===== config.mk =====
export PLATFORM = ihp-sg13g2
export DESIGN_NAME = id_ex_stage_register
export DESIGN_NICKNAME = d
export VERILOG_FILES = /design/src/rtl/id_ex_stage_register.sv
export SDC_FILE = /design/constraint.sdc
export NUM_CORES = 1
export LEC_CHECK = 0
export ABC_AREA = 1
export BUFFER_PORTS_ARGS = -buffer_cell sg13g2_buf_2
export CAP_MARGIN = 10
export CORE_UTILIZATION = 49
export DETAILED_ROUTE_END_ITERATION = 16
export PLACE_DENSITY = 0.87
export RECOVER_POWER = 50
export SYNTH_ARGS = -nofsm -noshare
export SYNTH_HDL_FRONTEND = slang
export SYNTH_SLANG_ARGS = --single-unit

===== constraint.sdc =====
create_clock -name clk -period 2.9 [get_ports clk]
set_input_delay 0.145 -clock clk [delete_from_list [all_inputs] [get_ports clk]]
set_output_delay 0.145 -clock clk [all_outputs]
set_load 0.01 [all_outputs]

===== src/rtl/id_ex_stage_register.sv =====
// Decode-to-execute pipeline register with load-use hazard bubbles, downstream stall hold and branch flush.
// Optional bubble counter is enabled by defining ID_EX_BUBBLE_CNT_EN.
module id_ex_stage_register #(
  parameter int DATA_WIDTH     = 32,
  parameter int CTRL_WIDTH     = 20,
  parameter int REG_ADDR_WIDTH = 4
) (
  input  logic                      clk,
  input  logic                      rst,
  input  logic                      id_valid,
  input  logic [CTRL_WIDTH-1:0]     id_ctrl,
  input  logic [DATA_WIDTH-1:0]     id_op_a,
  input  logic [DATA_WIDTH-1:0]     id_op_b,
  input  logic [DATA_WIDTH-1:0]     id_imm,
  input  logic [REG_ADDR_WIDTH-1:0] id_rs1,
  input  logic [REG_ADDR_WIDTH-1:0] id_rs2,
  input  logic [REG_ADDR_WIDTH-1:0] id_rd,
  input  logic                      id_rs1_used,
  input  logic                      id_rs2_used,
  input  logic                      stall_in,
  input  logic                      flush,
  output logic                      ex_valid,
  output logic [CTRL_WIDTH-1:0]     ex_ctrl,
  output logic [DATA_WIDTH-1:0]     ex_op_a,
  output logic [DATA_WIDTH-1:0]     ex_op_b,
  output logic [DATA_WIDTH-1:0]     ex_imm,
  output logic [REG_ADDR_WIDTH-1:0] ex_rs1,
  output logic [REG_ADDR_WIDTH-1:0] ex_rs2,
  output logic [REG_ADDR_WIDTH-1:0] ex_rd,
  output logic                      stall_out
`ifdef ID_EX_BUBBLE_CNT_EN
  ,
  output logic [15:0]               bubble_count
`endif
);

  localparam int LOAD_BIT = 16;
  localparam int WRE_BIT  = 15;

  logic rs1_match;
  logic rs2_match;
  logic hazard;
  logic load_bubble;

  // A load in EX that writes a register the decode slot reads must be separated by one bubble.
  always_comb begin
    rs1_match   = id_rs1_used && (id_rs1 == ex_rd);
    rs2_match   = id_rs2_used && (id_rs2 == ex_rd);
    hazard      = ex_valid && ex_ctrl[LOAD_BIT] && ex_ctrl[WRE_BIT] && id_valid &&
                  (ex_rd != '0) && (rs1_match || rs2_match);
    load_bubble = flush || (hazard && !stall_in);
  end

  assign stall_out = !rst && !flush && (hazard || stall_in);

  always_ff @(posedge clk or posedge rst) begin
    if (rst) begin
      ex_valid <= 1'b0;
      ex_ctrl  <= '0;
      ex_op_a  <= '0;
      ex_op_b  <= '0;
      ex_imm   <= '0;
      ex_rs1   <= '0;
      ex_rs2   <= '0;
      ex_rd    <= '0;
    end else if (load_bubble) begin
      ex_valid <= 1'b0;
      ex_ctrl  <= '0;
      ex_op_a  <= '0;
      ex_op_b  <= '0;
      ex_imm   <= '0;
      ex_rs1   <= '0;
      ex_rs2   <= '0;
      ex_rd    <= '0;
    end else if (!stall_in) begin
      ex_valid <= id_valid;
      ex_ctrl  <= id_valid ? id_ctrl : '0;
      ex_op_a  <= id_op_a;
      ex_op_b  <= id_op_b;
      ex_imm   <= id_imm;
      ex_rs1   <= id_rs1;
      ex_rs2   <= id_rs2;
      ex_rd    <= id_rd;
    end
  end

`ifdef ID_EX_BUBBLE_CNT_EN
  logic bubble_event;

  // Only bubbles that displace a real instruction are counted; a flush of two empty slots is free.
  assign bubble_event = (flush && (ex_valid || id_valid)) || (!flush && hazard && !stall_in);

  always_ff @(posedge clk or posedge rst) begin
    if (rst) begin
      bubble_count <= '0;
    end else if (bubble_event && (bubble_count != 16'hFFFF)) begin
      bubble_count <= bubble_count + 16'd1;
    end
  end
`endif

endmodule


**Yosys cells after proc, flatten, opt, wreduce, memory -nomap -nowiden**

Index checks and enable logic that the tools add are counted.

- Reduce and logical (&&, ||, !) cells: 17
- Multiplexer cells: 17
- $add $sub $neg: 0
- Div/mod/pow operators: 0
- Multiply operators: 0
- Bitwise operators: 0
- $lt $le $gt $ge: 0
- Shift operators: 0
- Eq/ne operators: 3

Operator list:

| operator | count |
|---|---|
| two-way mux 32 bit | 6 |
| two-way mux 20 bit | 3 |
| two-way mux 4 bit | 6 |
| logical AND 1 bit | 10 |
| == test 4 bit | 2 |
| nonzero test 4 bit | 1 |
| logical NOT 1 bit | 3 |
| logical OR 1 bit | 3 |
| two-way mux 1 bit | 2 |
| != test 2 x 1 -> 1 bit, second input constant | 1 |

- Latch bits: 0
- RAM bits: 0
- Flip-flop bits (word level): 129
- Memories: 0
- Logic and storage cells: 45
- Output and inout bits: 130
- Memory bits (read-only): 0
- Input port bits: 135

**Logic depth before layout (Yosys ltp)**

Gate-level depths: netlist (run 1).

- Depth after elaboration: 8
- Depth in mapped cells: 12
- Gate-level depth less buffers: 10

**Worst setup path before layout (run 1)**

OpenSTA, ideal clock, no wires.

- Path type: reg2reg
- From: register ex_rd[3]
- To: register ex_imm[17]
- Arrival: 973 ps
- Cell stages (with the launch flop): 12
- Path buffers: 3
- Required time: 2781 ps
- Period minus slack after synthesis: 1092 ps
- Setup slack: 1808 ps
- Library setup time: 119 ps
- Path through: dfrbpq_1 > xnor2_1 > nand2_1 > nor2b_1 > nand2_1 > nand2_1 > nand2_2 > a21oi_2 > buf_8 > buf_16 > buf_16 > nor2_2

- Word-level cells in the longest chain between the ends: 7
- Elaborated cells on any way between the ends: 12
- Those cells by class: eq/ne: 3; mux: 1; reduce/logical: 8

RTL lines:

| what | RTL line | source |
|---|---|---|
| start, declared | 29 | `output logic [REG_ADDR_WIDTH-1:0] ex_rd,` |
| start signal, assigned | 83 | `ex_rd <= id_rd;` |
| == test 4 bit (on tied branches) | 47, 48 |  |
| logical AND 1 bit (on tied branches) | 47, 48 |  |
| logical OR 1 bit | 50 | `(ex_rd != '0) && (rs1_match \|\| rs2_match);` |
| logical AND 1 bit (*) | 50 |  |
| logical AND 1 bit (*) | 51 | `load_bubble = flush \|\| (hazard && !stall_in);` |
| logical OR 1 bit (*) | 51 |  |
| != test 2 x 1 -> 1 bit (no line) / two-way mux 32 bit (equally long branches) | - |  |
| end signal, assigned | 80 | `ex_imm <= id_imm;` |
| end, declared | 26 | `output logic [DATA_WIDTH-1:0] ex_imm,` |

Mark *: on every way between the ends. The rest lies on a longest branch, timed or not.
A chain may end at the register's enable or synchronous reset.

**Worst setup path after layout (run 1)**

- From: input port id_rs1[2]
- To: output port stall_out

- Word-level cells in the longest chain between the ends: 6

RTL lines:

| what | RTL line | source |
|---|---|---|
| start, declared | 15 | `input logic [REG_ADDR_WIDTH-1:0] id_rs1,` |
| == test 4 bit | 47 | `rs1_match = id_rs1_used && (id_rs1 == ex_rd);` |
| logical AND 1 bit | 47 |  |
| logical OR 1 bit | 50 |  |
| logical AND 1 bit | 50 |  |
| logical OR 1 bit | 54 | `assign stall_out = !rst && !flush && (hazard \|\| stall_in);` |
| logical AND 1 bit | 54 |  |
| end, declared | 30 | `output logic stall_out` |

No other way between the ends.

==> flow_summary.json, run 1 <==
{
  "outcome": "complete, but fails checks",
  "violations": "max-fanout violations",
  "cp-startpoint": "id_rs1[2]",
  "max_freq_mhz": 500.1,
  "timing.max_cap.violations": 0,
  "p_seq_frac": 0.487,
  "cts_resized": 0,
  "setup-tns-final_ns": 0,
  "ir_drop_mv": 3.468,
  "layout_commonest_cell": "buf_1",
  "pre_cts_ws_ns": 1.221,
  "synth_top_cell_by_area": "dfrbpq_1",
  "synthToLayoutAreaGrowth_pct": 45.26,
  "antenna_found_initial": 0,
  "ys_seq_elements": 129,
  "finalMaxSlewViolations": 0,
  "p_leak_uw": 0.4949,
  "start_util": 0.5006,
  "comb_power_share": 0.081,
  "switching_power_uw": 937.5,
  "grt_first_pass_wirelength_um": 46020,
  "finalNetCount": 1152,
  "hold_class": "in -> reg",
  "clock-sinks": 129,
  "drc": 0,
  "finalWeightedCongestion": 0.6078,
  "p_clk_frac": 0.433,
  "ys_types": 22,
  "critPathTopFamily": "buffers and inverters",
  "crit_chain": "dlygate4sd3_1 > buf_2 > inv_2 > nor2_1 > nor2_1 > nor2b_1 > nand2_1 > nand2_1 > nand2_2 > nand2_2 > buf_1 > buf_1 > nand2_1 > nor2_1 > buf_2",
  "startpoint_type": "input port",
  "period_needed_ns": 2.000,
  "regToRegStartpoint": "ex_rd[3]$_DFFE_PP0P_",
  "yosysTopAreaCellShare": 0.6043,
  "fillers": 890,
  "period_share": 0.6895,
  "track_usage": 0.1233,
  "ant_nets": 0,
  "dr_wl_metal3_um": 13580,
  "worst_ep_arrival_time_ns": 1.85,
  "clockBufferDepth": 3,
  "layout_common_cells": "buf_1 (191), buf_2 (158), dfrbpq_1 (129), nand2_1 (127), nor2b_1 (71)",
  "power.total_uw": 5307,
  "synthCells": 603,
  "grt-ovfl-total": 0,
  "cp.required_ns": 2.76,
  "finalSetupViolations": 0,
  "power_density_nw_per_um2": 349.3,
  "die_h_um": 181.1,
  "synth_warnings": 1,
  "cts-root-buf": "buf_8",
  "intPower_uw": 4369,
  "path_clk_slew_ns": 0.02,
  "swShare": 0.1766,
  "firstDrtPassIters": 6,
  "num_tap_cells": 0,
  "hold_viol": 0,
  "antenna_cells": 0,
  "fin_skew_ns": 0.006006,
  "hp-start": "id_imm[30]",
  "worst_slack_ns": 0.9003,
  "die_w_um": 181.1,
  "critPathMaxFanout": 8,
  "worstSkewPairLatency_ns": 0.36,
  "netlist_area_um2": 10460,
  "dieArea_um2": 32800,
  "worst_pin_slew_ns": 0.4464,
  "drt-initial-drc-count": 453,
  "syn-num-nets": 738,
  "post_cts.repair.setup_buffers": 0,
  "wl_metal2_um": 15180,
  "numCtsBuffers": 49,
  "grt_pass1_vias": 6031,
  "syn_avg_cell_area_um2": 17.34,
  "design.core.area_um2": 20890,
  "grt_setup_unrepaired": "false",
  "max_stage_delay_ns": 0.40,
  "cts_tree": "built",
  "drive_gt1_frac": 0.2185,
  "path_buf_inv": 6,
  "dpl_cell_area_um2": 12930,
  "multi_input_area_um2": 3527,
  "whs_ns": 0.02031,
  "synthTopCellsByArea": "dfrbpq_1 (60%), nand2_1 (8.8%), nor2b_1 (6.2%), a21oi_1 (6.0%), nor2_1 (4.6%)",
  "vias_per_cell": 5.876,
  "maxSlewHeadroom": 0.8220,
  "ioPinCount": 265,
  "dpl.hpwl_um": 20840,
  "grt_max_degree": 17,
  "crit_type": "in -> out",
  "port_buffers": 264,
  "postCtsHoldBufs": 57,
  "wire_per_inst_um": 30.48,
  "drv_fanout": 1,
  "dr_wl_metal4_um": 2190,
  "num_vias": 5970,
  "h-tree-depth": 5,
  "endpoint_kind": "output port",
  "rows": 38,
  "yosysSeqAreaShare": 0.6043,
  "stdcell_area_um2": 15190,
  "drt_wl_total_um": 30970,
  "slowest_stage": "dlygate4sd3_1",
  "regArea_um2": 6320
}
-- synthesized netlist by cell type --
| cell | count |
|---|---|
| dfrbpq_1 | 129 |
| nand2_1 | 127 |
| nor2b_1 | 71 |
| a21oi_1 | 69 |
| nor2_1 | 67 |
| o21ai_1 | 42 |
| nand4_1 | 20 |
| buf_2 | 19 |
| buf_1 | 15 |
| inv_1 | 10 |
| nor2_2 | 10 |
| buf_8 | 6 |
| nand3_1 | 3 |
| buf_16 | 2 |
| buf_4 | 2 |
| inv_2 | 2 |
| nand2_2 | 2 |
| xnor2_1 | 2 |
| xor2_1 | 2 |
| a21oi_2 | 1 |
| nor3_1 | 1 |
| nor4_1 | 1 |
-- final timing paths --
path | end | cells past startpoint | slack (ns)
min reg2reg | ex_op_a[24]$_DFFE_PP0P_ | 2 | 0.29
max | stall_out | 15 | 0.90
max reg2reg | ex_op_b[11]$_DFFE_PP0P_ | 11 | 1.14
min | ex_imm[30]$_DFFE_PP0P_ | 4 | 0.02
max in group asynchronous | ex_imm[26]$_DFFE_PP0P_ | 5 | 1.99
min in group asynchronous | ex_op_a[28]$_DFFE_PP0P_ | 2 | 0.16
-- registers in the layout, indices dropped and copies added, names as in the netlist --
| signal | count |
|---|---|
| ex_valid | 1 |
| ex_rs2 | 4 |
| ex_rd | 4 |
| ex_op_b | 32 |
| ex_imm | 32 |
| ex_ctrl | 20 |
| ex_op_a | 32 |
| ex_rs1 | 4 |
-- worst register-to-register path, delay by kind of cell (launching register included) --
family	cells	stage delay [ns]
xor+xnor	1	0.14
buf+inv	3	0.57
simple gates	6	0.44
flops	1	0.27
compound gates	1	0.21
-- stage by stage --
step	utilization	instances
2_1_floorplan	-	603
3_3_place_gp	0.6191	908
3_5_place_dp	0.6191	908
4_1_cts	0.7359	1015
5_1_grt	0.7272	1016
6_report	0.7272	1016
-- power by group through the flow --
| stage | logic [uW] | registers (uW) | clock network [uW] |
|---|---|---|---|
| floorplan | 172 | 2620 | 0 |
| global placement | 374 | 2590 | 0 |
| detailed placement | 383 | 2600 | 0 |
| CTS | 433 | 2580 | 2290 |
| global route | 464 | 2590 | 2400 |
| finish | 428 | 2580 | 2300 |
-- area by class of cell --
type | count | share of cell area
Timing Repair Buffer | 407 | 0.2479
Multi-Input combinational cell | 418 | 0.2322
Clock inverter | 1 | 0.0003583
Inverter | 12 | 0.004538
Sequential cell | 129 | 0.4160
Clock buffer | 49 | 0.09901
-- routing by layer --
metal | part of all wire | global-route usage
Metal5 | 0.00061 | 0
Metal4 | 0.071 | 0.008450
Metal3 | 0.44 | 0.1923
Metal2 | 0.49 | 0.3061
-- cell families (layout without fill, tap and decap cells) --
family	after synthesis	in the layout	synth area share
buffers and inverters	56	469	0.05847
xor gates and xnor gates	4	4	0.005552
and+or+nand+nor	302	302	0.2340
AOI/OAI and AO/OA	112	112	0.09768
DFF	129	129	0.6043
Power figures use the tool's default switching activity.
==> inputs of run 2 (changes only) <==
Settings changed: ABC_AREA 1 to 0, CORE_UTILIZATION 49 to 50, PLACE_DENSITY 0.87 to 0.86.
Clock period 2.9 ns to 1.9 ns, I/O delays scaled along.
==> flow_summary.json, run 2 <==
{
  "setup-tns-final_ns": 0,
  "cts_resized": 0,
  "ir_drop_mv": 8.239,
  "worst_ep_arrival_time_ns": 1.65,
  "worstSkewPairLatency_ns": 0.36,
  "track_usage": 0.1213,
  "ys_types": 19,
  "critPathMaxFanout": 8,
  "netlist_area_um2": 11740,
  "numCtsBuffers": 49,
  "p_seq_frac": 0.482,
  "finalMaxSlewViolations": 0,
  "synthTopCellsByArea": "dfrbpq_1 (54%), a21o_1 (14%), and2_1 (12%), nor3_1 (7.9%), inv_1 (4.8%)",
  "hp-start": "id_rs2[2]",
  "num_vias": 6648,
  "grt_setup_unrepaired": "false",
  "dr_wl_metal3_um": 13090,
  "violations": "max-fanout violations",
  "maxSlewHeadroom": 0.8589,
  "cp.required_ns": 1.80,
  "dieArea_um2": 35440,
  "crit_type": "reg -> out",
  "period_needed_ns": 1.743,
  "layout_common_cells": "buf_2 (202), buf_1 (164), and2_1 (157), a21o_1 (129), dfrbpq_1 (129)",
  "vias_per_cell": 5.721,
  "fin_skew_ns": 0.008856,
  "dp_cells": 1006,
  "rows": 40,
  "cts-root-buf": "buf_8",
  "wire_per_inst_um": 28.64,
  "final-instance-count-excl-fill": 1162,
  "top_regs": "ex_imm: 32 flops, ex_op_a: 32 flops, ex_op_b: 32 flops",
  "ant_nets": 0,
  "clock-sinks": 129,
  "drv_fanout": 1,
  "antenna_found_initial": 1,
  "comb_power_share": 0.086,
  "holdPathEnd": "ex_rs2[2]$_DFFE_PP0P_",
  "die_h_um": 188.3,
  "fillers": 950,
  "grt_pass1_vias": 6684,
  "endpoint_kind": "output port",
  "timing.max_cap.violations": 0,
  "grt_max_degree": 17,
  "num_tap_cells": 0,
  "reg2regPathDepth": 7,
  "regToRegSetupSlack_ns": 0.40,
  "hold_viol": 0,
  "yosysTopAreaCellShare": 0.5382,
  "worst_pin_slew_ns": 0.3538,
  "wl_metal2_um": 18060,
  "yosysSeqAreaShare": 0.5382,
  "syn-num-nets": 830,
  "design.core.area_um2": 23080,
  "finalNetCount": 1297,
  "clockBufferDepth": 3,
  "regToRegStartpoint": "ex_rd[1]$_DFFE_PP0P_",
  "drc": 0,
  "port_buffers": 264,
  "h-tree-depth": 5,
  "p_leak_uw": 0.5223,
  "period_share": 0.9175,
  "startpoint_type": "register",
  "intPower_uw": 6715,
  "synth_top_cell_by_area": "dfrbpq_1",
  "dpl.hpwl_um": 22360,
  "grt-ovfl-total": 0,
  "drive_gt1_frac": 0.2171,
  "dr_wl_metal4_um": 2128,
  "synth_warnings": 1,
  "path_clk_slew_ns": 0.03,
  "ioPinCount": 265,
  "ys.flop_type": "dfrbpq_1",
  "layout_commonest_cell": "buf_2",
  "ys_seq_elements": 129,
  "p_clk_frac": 0.432,
  "switching_power_uw": 1371,
  "hold_class": "in -> reg",
  "whs_ns": 0.008522,
  "grt_first_pass_wirelength_um": 48920,
  "yosys.cell_count.top_type": "and2_1",
  "outcome": "complete, but fails checks",
  "start_util": 0.5088,
  "finalSetupViolations": 0,
  "die_w_um": 188.3,
  "cts_tree": "built",
  "hold_depth": 4,
  "swShare": 0.1696,
  "synthCells": 695,
  "power_density_nw_per_um2": 466.2,
  "drt-initial-drc-count": 454,
  "max_freq_mhz": 573.7,
  "r2r_end": "ex_op_b[3]$_DFFE_PP0P_",
  "synth_top_cells_by_count": "and2_1 (157), a21o_1 (129), dfrbpq_1 (129), inv_1 (104), nor3_1 (102)",
  "finalWeightedCongestion": 0.5695,
  "syn_avg_cell_area_um2": 16.90,
  "firstDrtPassIters": 5,
  "drt_wl_total_um": 33270,
  "synthToLayoutAreaGrowth_pct": 47.73
}
-- run 2: cells by family (layout without fill, tap and decap cells) --
| logic type | after synthesis | in the layout | synth area share |
|---|---|---|---|
| AO/OA/AOI/OAI | 131 | 131 | 0.1412 |
| flip-flops | 129 | 129 | 0.5382 |
| buffers and inverters | 159 | 625 | 0.1034 |
| other | 0 | 1 | 0 |
| AND/OR/NAND/NOR | 268 | 268 | 0.2074 |
| XOR/XNOR | 8 | 8 | 0.009889 |
-- run 2: final cells by class --
type,instances,area (um^2),area share
timing repair buffer,471,4737,0.2731
inverter,104,566.1,0.03263
antenna,1,5.443,0.0003138
sequential,129,6320,0.3643
multi-input combinational,407,4209,0.2427
clock buffer,49,1504,0.08671
clock inverter,1,5.443,0.0003138
-- run 2: metal layers --
metal / up-vias / GRT usage / share of wire
Metal1: 3252 / - / -
Metal2: 3123 / 0.3255 / 0.54
Metal3: 273 / 0.1676 / 0.39
Metal4: 0 / 0.01219 / 0.064
Metal5: - / 0 / 0
-- run 2: power by group through the flow --
stage | Clock [uW] | Sequential (uW) | Combinational, uW
floorplan | 0 | 3950 | 233
global placement | 0 | 3920 | 543
detailed placement | 0 | 3920 | 553
CTS | 3500 | 3900 | 676
global route | 3640 | 3910 | 746
finish | 3500 | 3900 | 693
-- run 2: worst max path at each step --
stage,start,end,slack (ns),depth (start not counted)
6_report,ex_ctrl[16]$_DFFE_PP0P_,stall_out,0.16,7
5_1_grt,ex_ctrl[16]$_DFFE_PP0P_,stall_out,0.03,7
2_1_floorplan,rst,ex_ctrl[0]$_DFFE_PP0P_,0.47,1
4_1_cts,ex_ctrl[15]$_DFFE_PP0P_,stall_out,0.14,7
3_3_place_gp,ex_ctrl[15]$_DFFE_PP0P_,ex_imm[22]$_DFFE_PP0P_,0.48,7
3_5_place_dp,ex_rd[0]$_DFFE_PP0P_,ex_op_b[3]$_DFFE_PP0P_,0.43,7
-- run 2: critical path, stage by stage (launching register included) --
cell	delay, ns
dfrbpq_1	0.19
nand4_1	0.19
nor4_1	0.19
a22oi_1	0.16
buf_1	0.17
buf_1	0.17
a21oi_1	0.11
buf_2	0.10
-- run 2: what timing repair did --
action | in CTS | in global routing
hold buffers | 94 | 11
setup buffers | 0 | 0
endpoints found under the hold margin | 94 | 11
-- run 2: stage by stage --
step	setup WS, ns	area [um^2]	util	power, uW
after floorplan	0.4681	11740	-	4182
after global placement	0.4791	14240	0.6171	4462
after detailed placement	0.4293	14240	0.6171	4474
after CTS	0.1412	17290	0.7490	8073
after global routing	0.02834	17350	0.7517	8296
final	0.1568	17350	0.7517	8087
==> inputs of run 3 (changes only) <==
Clock period 1.9 ns to 2.1 ns, I/O delays scaled along.
==> flow_summary.json, run 3 (synthesis results as in run 2) <==
{
  "hold_viol": 0,
  "hp-start": "id_op_a[4]",
  "design.core.area_um2": 23080,
  "dr_wl_metal4_um": 2036,
  "timing.max_cap.violations": 0,
  "die_w_um": 188.3,
  "ant_nets": 0,
  "finalNetCount": 1283,
  "antenna_cells": 0,
  "worst_pin_slew_ns": 0.4232,
  "dp_cells": 1002,
  "antenna_found_initial": 0,
  "startpoint_type": "register",
  "period_needed_ns": 1.748,
  "ir_drop_mv": 14.26,
  "setup-tns-final_ns": 0,
  "grt-ovfl-total": 0,
  "layout_commonest_cell": "buf_1",
  "worstSkewPairLatency_ns": 0.37,
  "cts_resized": 0,
  "post_cts.repair.setup_buffers": 0,
  "crit_type": "reg -> out",
  "regToRegStartpoint": "ex_rd[0]$_DFFE_PP0P_",
  "regToRegSetupSlack_ns": 0.56,
  "cp.required_ns": 2.00,
  "h-tree-depth": 5,
  "dieArea_um2": 35440,
  "violations": "max-fanout violations",
  "grt_pass1_vias": 6488,
  "dr_wl_metal3_um": 12970,
  "clock-sinks": 129,
  "rows": 40,
  "die_h_um": 188.3,
  "wl_metal2_um": 17580,
  "p_leak_uw": 0.5263,
  "cp-startpoint": "ex_rd[0]$_DFFE_PP0P_",
  "hold_depth": 3,
  "holdPathEnd": "ex_op_a[4]$_DFFE_PP0P_",
  "port_buffers": 264,
  "num_tap_cells": 0,
  "postCtsHoldBufs": 69,
  "worst_ep_arrival_time_ns": 1.64,
  "drt-initial-drc-count": 488,
  "clockBufferDepth": 3,
  "r2r_end": "ex_ctrl[10]$_DFFE_PP0P_",
  "grt_max_degree": 17,
  "grt_first_pass_wirelength_um": 46560,
  "top_regs": "ex_imm: 32 flops, ex_op_a: 32 flops, ex_op_b: 32 flops",
  "finalSetupViolations": 0,
  "ioPinCount": 265,
  "hold_class": "in -> reg",
  "numCtsBuffers": 49,
  "period_share": 0.8324,
  "maxSlewHeadroom": 0.8312,
  "critPathMaxFanout": 8,
  "reg2regPathDepth": 6,
  "whs_ns": 0.01401,
  "cts_tree": "built",
  "drc": 0,
  "dpl.hpwl_um": 22510,
  "endpoint_kind": "output port",
  "synthToLayoutAreaGrowth_pct": 45.04,
  "firstDrtPassIters": 5,
  "layout_common_cells": "buf_1 (225), and2_1 (157), buf_2 (137), a21o_1 (129), dfrbpq_1 (129)",
  "finalMaxSlewViolations": 0,
  "cts-root-buf": "buf_8",
  "power_density_nw_per_um2": 427.6,
  "outcome": "complete, but fails checks",
  "grt_setup_unrepaired": "false",
  "max_freq_mhz": 572.1,
  "finalWeightedCongestion": 0.5700,
  "vias_per_cell": 5.687,
  "start_util": 0.5088,
  "num_vias": 6523,
  "track_usage": 0.1146,
  "drv_fanout": 1,
  "wire_per_inst_um": 28.41,
  "drt_wl_total_um": 32590,
  "final-instance-count-excl-fill": 1147,
  "fin_skew_ns": 0.01141,
  "path_clk_slew_ns": 0.02,
  "drive_gt1_frac": 0.1630
}
==> run 3: changes by cell type in the layout (fill, tap and decap cells not counted), sizes merged <==
| cell | previous run | this run |
|---|---|---|
| buf | 415 | 411 |
| antennanp | 1 | 0 |
| dlygate4sd3 | 105 | 95 |
==> run 3: per-layer routing <==
layer   track usage  part of all wire  vias up
Metal1            -                 -     3227
Metal2       0.3075              0.54     3039
Metal3       0.1624              0.40      257
Metal4     0.006409             0.062        0
Metal5            0                 0        -
==> run 3: worst max-delay path, cell delays in order, from the launching register on <==
cell and delay [ns]:
dfrbpq_1 0.22, nor4_1 0.22, nor4_1 0.09, a22oi_1 0.29, buf_1 0.24, a21oi_1 0.12
buf_2 0.11
==> run 3: report_power, final <==
part	internal, uW	switching, uW
Clock	2250	905
Combinational	318	279
Sequential	3480	45.3
==> run 3: area by class of cell <==
cell class / count / area, um^2
Multi-Input combinational cell: 407 / 4209
Sequential cell: 129 / 6320
Clock buffer: 49 / 1504
Clock inverter: 1 / 5.443
Timing Repair Buffer: 457 / 4427
Fill cell: 1010 / 6047
Inverter: 104 / 566.1
==> run 3: how the worst max path moves through the flow <==
stage,cells after the start,end,slack [ns]
global route,6,stall_out,0.21
floorplan,1,ex_ctrl[0]$_DFFE_PP0P_,0.66
global placement,6,ex_op_b[19]$_DFFE_PP0P_,0.68
detailed placement,6,ex_op_b[23]$_DFFE_PP0P_,0.56
finish,6,stall_out,0.35
CTS,6,stall_out,0.34
==> run 3: through the flow <==
step / total power, uW / utilization / cell area, um^2 / worst slack (ns)
2_1_floorplan: 3784 / - / 11740 / 0.6581
3_3_place_gp: 4034 / 0.6158 / 14210 / 0.6758
3_5_place_dp: 4046 / 0.6158 / 14210 / 0.5634
4_1_cts: 7283 / 0.7300 / 16850 / 0.3438
5_1_grt: 7481 / 0.7380 / 17030 / 0.2083
6_report: 7283 / 0.7380 / 17030 / 0.3519
